## src/rtl/bram_fifo_ctrl.sv

```systemverilog
// bram_fifo_ctrl
//   FIFO controller wrapped around a simple dual-port BRAM. Port A is the
//   write port, port B the read port. A small first-word-fall-through output
//   buffer (obuf) hides the BRAM read latency, so the stream side sees
//   one-word-per-cycle throughput once the pipeline has filled.
//
// Ports
//   clk, rst        single clock, asynchronous active-high reset
//   s_data/s_valid/s_ready   write stream (handshake on s_valid & s_ready)
//   m_data/m_valid/m_ready   read stream  (handshake on m_valid & m_ready)
//   bram_ena/wea/addra/dina  BRAM port A (write)
//   bram_enb/web/addrb/doutb BRAM port B (read, web tied low)
//   data_cnt        words held: in BRAM + in flight + in obuf (registered)

module bram_fifo_ctrl #(
    parameter int data_width        = 24,
    parameter int fifo_depth        = 32,
    parameter int bram_read_latency = 2,
    parameter int simulation_delay  = 10
) (
    input  logic                          clk,
    input  logic                          rst,
    input  logic [data_width-1:0]         s_data,
    input  logic                          s_valid,
    output logic                          s_ready,
    output logic [data_width-1:0]         m_data,
    output logic                          m_valid,
    input  logic                          m_ready,
    output logic                          bram_ena,
    output logic                          bram_wea,
    output logic [$clog2(fifo_depth)-1:0] bram_addra,
    output logic [data_width-1:0]         bram_dina,
    output logic                          bram_enb,
    output logic                          bram_web,
    output logic [$clog2(fifo_depth)-1:0] bram_addrb,
    input  logic [data_width-1:0]         bram_doutb,
    output logic [$clog2(fifo_depth)+1:0] data_cnt
);

    localparam int aw       = $clog2(fifo_depth);
    localparam int pw       = aw + 1;                     // pointer width, MSB separates full/empty
    localparam int cntw     = aw + 2;
    localparam int ob_depth = bram_read_latency + 1;
    localparam int cw       = $clog2(ob_depth + 1);       // obuf count width
    localparam int ow       = cw + 2;                     // inflight + obuf occupancy width

    // The RTL itself carries no delays; simulation_delay only exists so the
    // parameter list stays compatible with older wrappers that pass it.
    generate
        if (bram_read_latency < 1 || bram_read_latency > 2 || fifo_depth < 4 ||
            (fifo_depth & (fifo_depth - 1)) != 0 || simulation_delay < 0) begin : g_bad_params
            $error("bram_fifo_ctrl: illegal parameter combination");
        end
    endgenerate

    logic [pw-1:0]                wr_ptr;
    logic [pw-1:0]                rd_ptr;
    logic [pw-1:0]                bram_cnt;
    logic                         wr_hs;
    logic                         pop;
    logic                         issue;
    logic                         arrive;
    logic [bram_read_latency-1:0] rd_vld;
    logic [ow-1:0]                inflight;
    logic [ow-1:0]                occupancy;
    logic [cw-1:0]                obuf_cnt;
    logic [data_width-1:0]        obuf [ob_depth];

    assign bram_cnt = wr_ptr - rd_ptr;
    assign s_ready  = !rst && (bram_cnt != pw'(fifo_depth));
    assign wr_hs    = s_valid && s_ready;

    assign bram_ena   = wr_hs;
    assign bram_wea   = wr_hs;
    assign bram_addra = wr_ptr[aw-1:0];
    assign bram_dina  = s_data;

    assign m_valid = (obuf_cnt != '0);
    assign m_data  = obuf[0];
    assign pop     = m_valid && m_ready;

    always_comb begin
        inflight = '0;
        for (int i = 0; i < bram_read_latency; i++) begin
            inflight = inflight + ow'(rd_vld[i]);
        end
    end

    // Only issue a read if the word is guaranteed a slot in obuf when it
    // lands; counting this cycle's pop keeps streaming at full rate.
    assign occupancy = inflight + ow'(obuf_cnt) - ow'(pop);
    assign issue     = !rst && (bram_cnt != '0) && (occupancy < ow'(ob_depth));
    assign arrive    = rd_vld[bram_read_latency-1];

    assign bram_enb   = issue;
    assign bram_web   = 1'b0;
    assign bram_addrb = rd_ptr[aw-1:0];

    always_ff @(posedge clk or posedge rst) begin
        if (rst) begin
            wr_ptr   <= '0;
            rd_ptr   <= '0;
            data_cnt <= '0;
        end else begin
            if (wr_hs) wr_ptr <= wr_ptr + pw'(1);
            if (issue) rd_ptr <= rd_ptr + pw'(1);
            // Issue and arrival only move words internally; the total
            // changes on the two handshakes alone.
            data_cnt <= data_cnt + cntw'(wr_hs) - cntw'(pop);
        end
    end

    always_ff @(posedge clk or posedge rst) begin
        if (rst) begin
            rd_vld <= '0;
        end else begin
            for (int i = bram_read_latency - 1; i > 0; i--) begin
                rd_vld[i] <= rd_vld[i-1];
            end
            rd_vld[0] <= issue;
        end
    end

    // obuf is a shifting FWFT buffer: head always at entry 0. An arriving
    // word lands at the first free slot after this cycle's pop shift.
    always_ff @(posedge clk or posedge rst) begin
        if (rst) begin
            obuf_cnt <= '0;
            for (int i = 0; i < ob_depth; i++) begin
                obuf[i] <= '0;
            end
        end else begin
            for (int i = 0; i < ob_depth; i++) begin
                if (arrive && (int'(obuf_cnt) - int'(pop)) == i) begin
                    obuf[i] <= bram_doutb;
                end else if (pop && i < ob_depth - 1) begin
                    obuf[i] <= obuf[(i < ob_depth - 1) ? i + 1 : i];
                end
            end
            obuf_cnt <= obuf_cnt + cw'(arrive) - cw'(pop);
        end
    end

endmodule

```

## config.mk

```make
export PLATFORM = asap7
export DESIGN_NAME = bram_fifo_ctrl
export DESIGN_NICKNAME = d
export VERILOG_FILES = /design/src/rtl/bram_fifo_ctrl.sv
export SDC_FILE = /design/constraint.sdc
export NUM_CORES = 1
export LEC_CHECK = 0
export BUFFER_PORTS_ARGS = -buffer_cell BUFx2_ASAP7_75t_R
export CAP_MARGIN = 0
export CORE_ASPECT_RATIO = 1.75
export CORE_MARGIN = 0.75
export CORE_UTILIZATION = 50
export CORNER = BC
export CTS_BUF_LIST = BUFx2_ASAP7_75t_R BUFx4_ASAP7_75t_R BUFx8_ASAP7_75t_R
export CTS_CLUSTER_SIZE = 40
export DETAILED_ROUTE_END_ITERATION = 12
export GPL_ROUTABILITY_DRIVEN = 0
export PLACE_DENSITY = 0.86
export SLEW_MARGIN = 20
export SYNTH_ARGS = -nofsm -noshare
export SYNTH_HDL_FRONTEND = slang
export SYNTH_SLANG_ARGS = --single-unit
```

## constraint.sdc

```tcl
# times in ps, capacitances in fF
create_clock -name clk -period 410 [get_ports clk]
set_clock_uncertainty 5 [all_clocks]
set_input_delay 0 -clock clk [delete_from_list [all_inputs] [get_ports clk]]
set_output_delay 0 -clock clk [all_outputs]
set_load 1 [all_outputs]
```

==> results of run 1 <==
==> sequential cells by signal, indices dropped and copies added, names as in the netlist <==
name and flops:
rd_ptr 6, wr_ptr 6, obuf 48, data_cnt 7
rd_vld 2, obuf_cnt 2, m_data 24
==> report_power, final <==
part	internal, mW	switching, mW
Combinational	0.637	0.501
Sequential	0.633	0.172
Clock	0.0840	0.114
Total	1.35	0.787
==> area by class of cell <==
cell class | instances | area, µm² | area share
multi-input cells | 289 | 33.08 | 0.3390
tie cells | 96 | 4.199 | 0.04302
well taps | 122 | 3.558 | 0.03645
flip-flops and latches | 95 | 36.01 | 0.3690
inverters | 47 | 2.129 | 0.02181
repair buffers | 230 | 17.00 | 0.1742
clock buffers | 13 | 1.414 | 0.01449
clock inverters | 3 | 0.2041 | 0.002091
==> timing repair <==
action / CTS / global route
gates resized for setup: 0 / 0
setup buffers: 0 / 0
hold endpoints to repair: 195 / 0
hold buffers: 149 / 0
==> per-layer routing <==
layer / GRT usage / vias to the layer above / share of wire
M1: - / 2079 / -
M2: 0.1949 / 3042 / 0.31
M3: 0.2255 / 442 / 0.56
M4: 0.02640 / 78 / 0.10
M5: 0.02578 / 0 / 0.033
M6: 0 / 0 / 0
M7: 0 / - / 0
==> stage by stage <==
step | std cells | instance area, µm² | utilization | setup slack (ps)
2_1_floorplan | 620 | 82.19 | - | 6.007
3_3_place_gp | 730 | 85.12 | 0.5500 | 90.40
3_5_place_dp | 730 | 85.12 | 0.5500 | 82.77
4_1_cts | 895 | 97.60 | 0.6307 | 79.92
5_1_grt | 895 | 97.60 | 0.6307 | 69.85
6_report | 895 | 97.60 | 0.6307 | 75.11
==> cell families (layout without fill, tap and decap cells) <==
logic type	after synthesis	in the layout	share of synthesized area
AO/OA/AOI/OAI	146	146	0.2336
XOR/XNOR	26	26	0.05434
adder cells (fa/ha/maj)	2	2	0.004295
buffers and inverters	140	293	0.1139
flip-flops	95	95	0.4613
other	2	96	0.001120
AND/OR/NAND/NOR	115	115	0.1315
==> cell usage in the layout (no fill, tap or decap), types with 2 or more instances in the layout <==
master,count
OA21x2,26
NOR2x1,9
BUFx2,224
INVx1,42
DFFASRHQNx1,95
AND3x1,29
BUFx4,9
OR3x1,3
AOI211x1,49
OAI21x1,4
OR2x2,2
BUFx3,6
AO21x1,54
INVx2,6
BUFx8,2
INVx3,2
OR4x1,4
BUFx6f,2
OA211x2,4
AND2x2,31
AO22x1,2
AND4x1,3
OR3x2,2
XOR2x2,3
XNOR2x1,4
NAND2x1,31
TIEHIx1,95
XNOR2x2,18
==> critical path, delay by kind of cell, from the launching register on <==
family	cells	cell delay, ps
compound gates	4	96
simple gates	3	78
flops	1	57
xor+xnor	2	48
fa+ha+maj	1	35
==> path summary, 6_finish.rpt <==
path / end / cells after the start
setup / recovery: data_cnt[6] / 10
hold / removal: obuf_cnt[1] / 5
setup reg to reg: data_cnt[6] / 10
hold reg to reg: rd_vld[1] / 1
max in group asynchronous: obuf[12] / 5
min in group clk: bram_dina[16] / 1
==> results.tsv, run 1 <==
metric	value	unit
nets	821	
vias	5641	
crit_path_max_fanout	10	
setup_violations	0	
max_freq	2.986	GHz
drv_slew	0	
dieHeight	18.03	µm
cp_data_arrival_time	366	ps
grt_pass1_vias	5635	
layout-drive-gt1-share	0.4424	
slew_headroom	0.5844	
drv_cap	0	
numCtsBuffers	9	
area_delta_synth_final	25.00	%
r2r-start	rd_ptr[4]	
power_density	21940	mW/mm²
syn-instance-count	526	
post-route-period-util	0.8168	
synthArstFlopShare	1.000	
grt_max_degree	97	
num_rows	61	
finalHoldViolCount	0	
ioPinCount	123	
synth.area.top_cells	DFFASRHQNx1, AOI211x1, BUFx2, AO21x1, XNOR2x2	
outcome	completed	
synth_common_cells	DFFASRHQNx1, BUFx2, AO21x1	
h-tree-depth	3	
r2r_slack	75	ps
max-clock-path-buffers	2	
crit_path_start	rd_ptr[4]	
via_per_inst	6.303	
ys.flop_type	DFFASRHQNx1	
portBuffers	73	
wirelength	1569	µm
yosysTopAreaCell	DFFASRHQNx1	
wl_m4	161	µm
cts_tree	built	
cp-start-kind	register	
cpMaxStageDelayCell	DFFASRHQNx1	
drtIter0Drc	149	
endpoint_kind	register	
die_w	10.95	µm
netlist_area	78.08	µm²
wl_m2	482	µm
hold-worst-slack	3.075	ps
dp_hpwl	961	µm
die_area	197.4	µm²
max_stage_delay	57	ps
start_util	0.5045	
tightest_slew	133.0	ps
p_total	2.141	mW
wl_m3	873	µm
avgRoutedWirePerCell	1.753	µm
fillCellCount	701	
ys_seq_area_frac	0.4613	
ys_types	35	
drc	0	
dr.pass1.iters	5	
clk_pin_slew	20	ps
fin_crit	334.9	ps
crit_required	441	ps
antenna_cells	0	
grt_overflow_total	0	
ys_ff_latch	95	
ir_drop	5.485	mV
clk_latency	49	ps
root_buffer	BUFx4	
worstSetupPathType	reg2reg	
cp_cell_sequence	XOR2x2, AO221x1, AO221x2, OR3x2, OAI21x1, NOR2x1, FAx1, AND4x1, AO21x1, XNOR2x2	
ys.warnings.count	1	
min_path_type	in2async	
gr-usage-all-layers	0.09767	
synth.avg_cell_area	0.1484	µm²
core_area	154.8	µm²
grt_setup_unrepaired	false	
p_leak	44.77	nW
grt_pass1_wl	2593	µm
clock_sinks	95	
ant_nets	0	
yosysTopAreaCellShare	0.4613	
yosysMostFrequentCell	DFFASRHQNx1	
tns	0	ps
No activity file was read; power rests on OpenSTA's default activity.
==> inputs of run 2 (changes only) <==
Settings changed: PLACE_DENSITY 0.86 to 0.84.
Clock period 410 ps to 340 ps, I/O delays scaled along.
==> run 2 against run 1 <==
  * First-iteration DRC count decreased by 28%
  * Core utilization hardly changed
  * Setup slack worse by 35 ps
  * Flip-flop and latch count did not move
  * Wire length rose by 0.19%
  * Critical path depth did not move
  * Final area is essentially flat
  * Non-clock buffer count is 3 higher
  * Sequential share of layout area about the same
  * Global-route usage up 0.25 points
  * Via count is 0.18% higher
  * Largest cell class unchanged
  * Largest power group unchanged
==> results.tsv, run 2 (same netlist as run 1, synthesis figures left out) <==
metric	value	unit
gr-usage-all-layers	0.1002	
r2r-end	data_cnt[6]	
grt_pass1_vias	5718	
r2r-start	rd_ptr[4]	
largest_reg_flops	48	
hold-worst-slack	0.09463	ps
endpoint_kind	register	
layout-drive-gt1-share	0.4446	
dr.pass1.iters	4	
drtIter0Drc	107	
min_path_type	in2async	
h-tree-depth	3	
die_area	197.4	µm²
grt_pass1_wl	2647	µm
crit_required	372	ps
nets	824	
max-clock-path-buffers	2	
root_buffer	BUFx4	
power_density	26250	mW/mm²
dieHeight	18.03	µm
postCtsSetupBuffers	0	
final_cell_mix	BUFx2, DFFASRHQNx1, TIEHIx1, AO21x1, AOI211x1	
cp.buffers_inverters	0	
ant_nets	0	
numCtsBuffers	9	
cp_data_arrival_time	332	ps
drv_cap	0	
clock_sinks	95	
fillCellCount	757	
clk_latency	50	ps
cts_tree	built	
start_util	0.5045	
grt_setup_unrepaired	false	
tns	0	ps
area_delta_synth_final	25.10	%
finalHoldViolCount	0	
p_total	2.564	mW
antenna_cells	0	
dp_hpwl	963.1	µm
via_per_inst	6.293	
vias	5651	
die_w	10.95	µm
layout_commonest_cell	BUFx2	
ff2ff_path_depth	10	
cp-start-kind	register	
wirelength	1572	µm
p_leak	44.90	nW
crit_path_max_fanout	5	
num_rows	61	
drc	0	
holdBufCountCts	149	
r2r_slack	40	ps
slew_headroom	0.5654	
largest_register	obuf	
dp.cells	733	
fin_util	0.6311	
ioPinCount	123	
ir_drop	6.215	mV
post-route-period-util	0.8830	
max_freq	3.331	GHz
grt_overflow_total	0	
max_stage_delay	56	ps
instances_no_fill	898	
portBuffers	73	
clk_pin_slew	20	ps
drv_slew	0	
fin_crit	300.2	ps
tightest_slew	139.1	ps
setup_violations	0	
cts_resized	0	
worstSetupPathType	reg2reg	
core_area	154.8	µm²
cp_common_cell	NOR2x1	
grt_max_degree	97	
crit_family	compound AO/OA/AOI/OAI gates	
cpMaxStageDelayCell	DFFASRHQNx1	
cp_cell_sequence	XOR2x2, AO221x1, AO221x2, OR3x2, OAI21x1, NOR2x1, FAx1, NOR2x1, AO21x1, XNOR2x2	
avgRoutedWirePerCell	1.751	µm
outcome	completed	
## run 2: stage by stage
step                setup slack, ps  area (µm²)
finish                        39.76       97.67
global route                  29.84       97.67
CTS                           38.76       97.67
detailed placement            41.34       85.38
global placement              48.23       85.38
floorplan                     31.80       82.20
## run 2: area by class of cell
cell class,count,area [µm²],area share
Tie cell,96,4.199,0.04299
Multi-Input combinational cell,289,33.08,0.3387
Clock buffer,10,0.9914,0.01015
Inverter,47,2.129,0.02179
Tap cell,122,3.558,0.03642
Clock inverter,6,0.4374,0.004478
Sequential cell,95,36.01,0.3687
Timing Repair Buffer,233,17.26,0.1767
## run 2: how the worst max path moves through the flow
stage,start,endpoint,slack [ps],depth (start not counted)
finish,rd_ptr[4],data_cnt[6],40,10
global route,wr_ptr[0],data_cnt[4],30,10
CTS,rd_ptr[4],data_cnt[6],39,10
detailed placement,rd_ptr[4],data_cnt[6],41,10
global placement,rd_ptr[4],data_cnt[6],48,10
floorplan,rd_ptr[4],data_cnt[6],32,10
## run 2: routing by layer
metal | share of wire | wire length, µm | global-route usage | up-vias
M2 | 0.31 | 494 | 0.2012 | 3090
M7 | 0 | 0 | 0 | -
M3 | 0.56 | 873 | 0.2276 | 412
M6 | 0 | 0 | 0 | 0
M5 | 0.034 | 53 | 0.02890 | 0
M1 | - | - | - | 2084
M4 | 0.096 | 151 | 0.02841 | 65
## run 2: where the power goes
group | switching, mW | internal [mW] | leakage, nW
Sequential | 0.209 | 0.763 | 11.5
Combinational | 0.604 | 0.768 | 32.3
Clock | 0.144 | 0.0762 | 1.02
Total | 0.957 | 1.61 | 44.9
## run 2: tightest hold or removal path, delay by kind of cell
kind,cells,cell delay [ps]
buffers and inverters,5,81
==> inputs of run 3 (changes only) <==
Settings changed: ABC_AREA set to 1.
==> run 3 against run 2 <==
  * Non-clock buffer count fell by 1
  * Global-route usage up 0.56 points
  * Core utilization is 0.51 points higher
  * Final area increased by 0.81%
  * Wire length up 6.7%
  * Largest power group unchanged
==> results.tsv, run 3 <==
metric	value	unit
wl_m3	978	µm
via_per_inst	6.297	
fin_util	0.6362	
root_buffer	BUFx4	
dp_hpwl	1033	µm
ys_seq_area_frac	0.4610	
largest_register	obuf	
cp-start-kind	register	
crit_family	compound AO/OA/AOI/OAI gates	
crit_required	372	ps
ioPinCount	123	
numCtsBuffers	9	
p_int	1.459	mW
ys_ff_latch	95	
clk_pin_slew	24	ps
max-clock-path-buffers	2	
cpMaxStageDelayCell	DFFASRHQNx1	
netlist_area	78.12	µm²
p_leak	44.57	nW
clk_latency	51	ps
num_rows	61	
grt_pass1_wl	2754	µm
post-route-period-util	0.9698	
layout-drive-gt1-share	0.3637	
slew_headroom	0.4091	
wl_m2	461	µm
hold-worst-slack	1.189	ps
layout_commonest_cell	BUFx2	
area_delta_synth_final	26.04	%
ant_nets	0	
yosysTopAreaCellShare	0.4610	
tns	0	ps
portBuffers	73	
fillCellCount	692	
die_area	197.4	µm²
cp_data_arrival_time	362	ps
yosysMostFrequentCell	INVx1	
dr.pass1.iters	4	
endpoint_kind	register	
outcome	completed	
antenna_cells	0	
combPwrFrac	0.581	
crit_path_max_fanout	7	
core_area	154.8	µm²
cp_cell_sequence	INVx1, NOR2x1, AOI21x1, INVx1, OAI21x1, OAI21x1, NAND2x1, AOI21x1, AND2x4, INVx1, NOR2x1, FAx1, INVx1, AO32x1, XOR2x2	
clock_sinks	95	
gr-usage-all-layers	0.1058	
cp_common_cell	INVx1	
largest_reg_flops	48	
nets	870	
die_w	10.95	µm
final_cell_mix	BUFx2, INVx1, DFFASRHQNx1, TIEHIx1, AND3x1	
grt_setup_unrepaired	false	
holdBufCountCts	152	
grt_pass1_vias	5916	
grt_max_degree	68	
top_layer	M5	
wirelength	1678	µm
drc	0	
tightest_slew	189.1	ps
finalHoldViolCount	0	
p_total	2.480	mW
ys_types	28	
h-tree-depth	3	
cp.buffers_inverters	4	
setup_violations	0	
min_path_type	in2async	
synth.avg_cell_area	0.1375	µm²
cts_resized	0	
worstSetupPathType	reg2reg	
drtIter0Drc	263	
switchingPower	1.021	mW
synth.area.top_cells	DFFASRHQNx1, AO221x1, AND3x1, BUFx2, INVx1	
cts_tree	built	
clock_power_share	0.101	
syn-instance-count	568	
yosysTopAreaCell	DFFASRHQNx1	
fin_crit	329.7	ps
avgRoutedWirePerCell	1.778	µm
ys.warnings.count	1	
grt_overflow_total	0	
ir_drop	7.467	mV
wl_m4	182	µm
synth_common_cells	INVx1, DFFASRHQNx1, BUFx2	
dieHeight	18.03	µm
switching_share	0.4115	
ys.flop_type	DFFASRHQNx1	
drv_cap	0	
vias	5944	
max_freq	3.033	GHz
power_density	25190	mW/mm²
postCtsSetupBuffers	0	
max_stage_delay	57	ps
drv_slew	0	
seq_power_share	0.318	
start_util	0.5048	
synthArstFlopShare	1.000	
run 3: cell types whose count changed after synthesis, sizes merged, moves of 5 or more:
cell    before  now
AND2        31    7
AND3        29   78
AO21        54   31
AO221        2   48
AOI211      49    0
BUF         93   88
INV         47  113
NAND2       31   23
NOR2         9   20
OA21        26    2
OAI21        4   13
OR3          5    0
XNOR2       22    8
XOR2         4   27
run 3: cell type report:
| cell class | count | area (µm²) | area share |
|---|---|---|---|
| Sequential cell | 95 | 36.01 | 0.3658 |
| Multi-Input combinational cell | 270 | 30.41 | 0.3089 |
| Timing Repair Buffer | 232 | 17.01 | 0.1728 |
| Inverter | 113 | 4.986 | 0.05064 |
| Tie cell | 96 | 4.199 | 0.04265 |
| Tap cell | 122 | 3.558 | 0.03613 |
| Clock inverter | 7 | 1.356 | 0.01377 |
| Clock buffer | 9 | 0.9185 | 0.009329 |
run 3: logic make-up (layout without fill, tap and decap cells):
family          after synthesis  in the layout  share of synthesized area
other cells                   2             96                   0.001120
flops                        95             95                     0.4610
fa+ha+maj                     1              1                   0.002613
xor+xnor                     35             35                    0.07204
compound gates              100            100                     0.1553
simple gates                134            134                     0.1594
buf+inv                     201            361                     0.1486
run 3: power by group through the flow:
stage / clock [mW] / sequential (mW) / combinational (mW)
final: 0.250 / 0.788 / 1.44
after global routing: 0.263 / 0.799 / 1.51
after CTS: 0.250 / 0.788 / 1.43
after detailed placement: 0 / 0.801 / 1.32
after global placement: 0 / 0.796 / 1.29
after floorplan: 0 / 0.771 / 1.24
run 3: worst register-to-register path, stage by stage (launching register included):
cell and delay (ps):
DFFASRHQNx1 57, INVx1 26, NOR2x1 14, AOI21x1 16
INVx1 10, OAI21x1 11, OAI21x1 9, NAND2x1 14
AOI21x1 19, AND2x4 26, INVx1 12, NOR2x1 11
FAx1 23, INVx1 13, AO32x1 26, XOR2x2 25
run 3: path summary, 6_finish.rpt:
check / start / endpoint / slack (ps) / depth (start not counted)
worst max-delay path: wr_ptr[2] / data_cnt[4] / 10 / 15
worst min-delay path: rst / wr_ptr[0] / 1 / 5
worst max register to register: wr_ptr[2] / data_cnt[4] / 10 / 15
worst min register to register: rd_vld[0] / rd_vld[1] / 41 / 1
max in group asynchronous: rst / rd_ptr[0] / 268 / 5
min in group clk: bram_doutb[12] / obuf[36] / 6 / 6
run 3: metrics by stage:
step / setup WS (ps) / instance area, µm² / std cells
after floorplan: 11.59 / 82.23 / 662
after global placement: 30.38 / 85.10 / 776
after detailed placement: 21.56 / 85.10 / 776
after CTS: 16.75 / 98.46 / 944
after global routing: 0.1812 / 98.46 / 944
final: 10.27 / 98.46 / 944
run 3: per-layer routing:
layer	GRT usage	vias to the layer above
M7	0	-
M6	0	0
M5	0.02848	0
M4	0.02740	91
M3	0.2551	500
M2	0.1982	3166
M1	-	2187
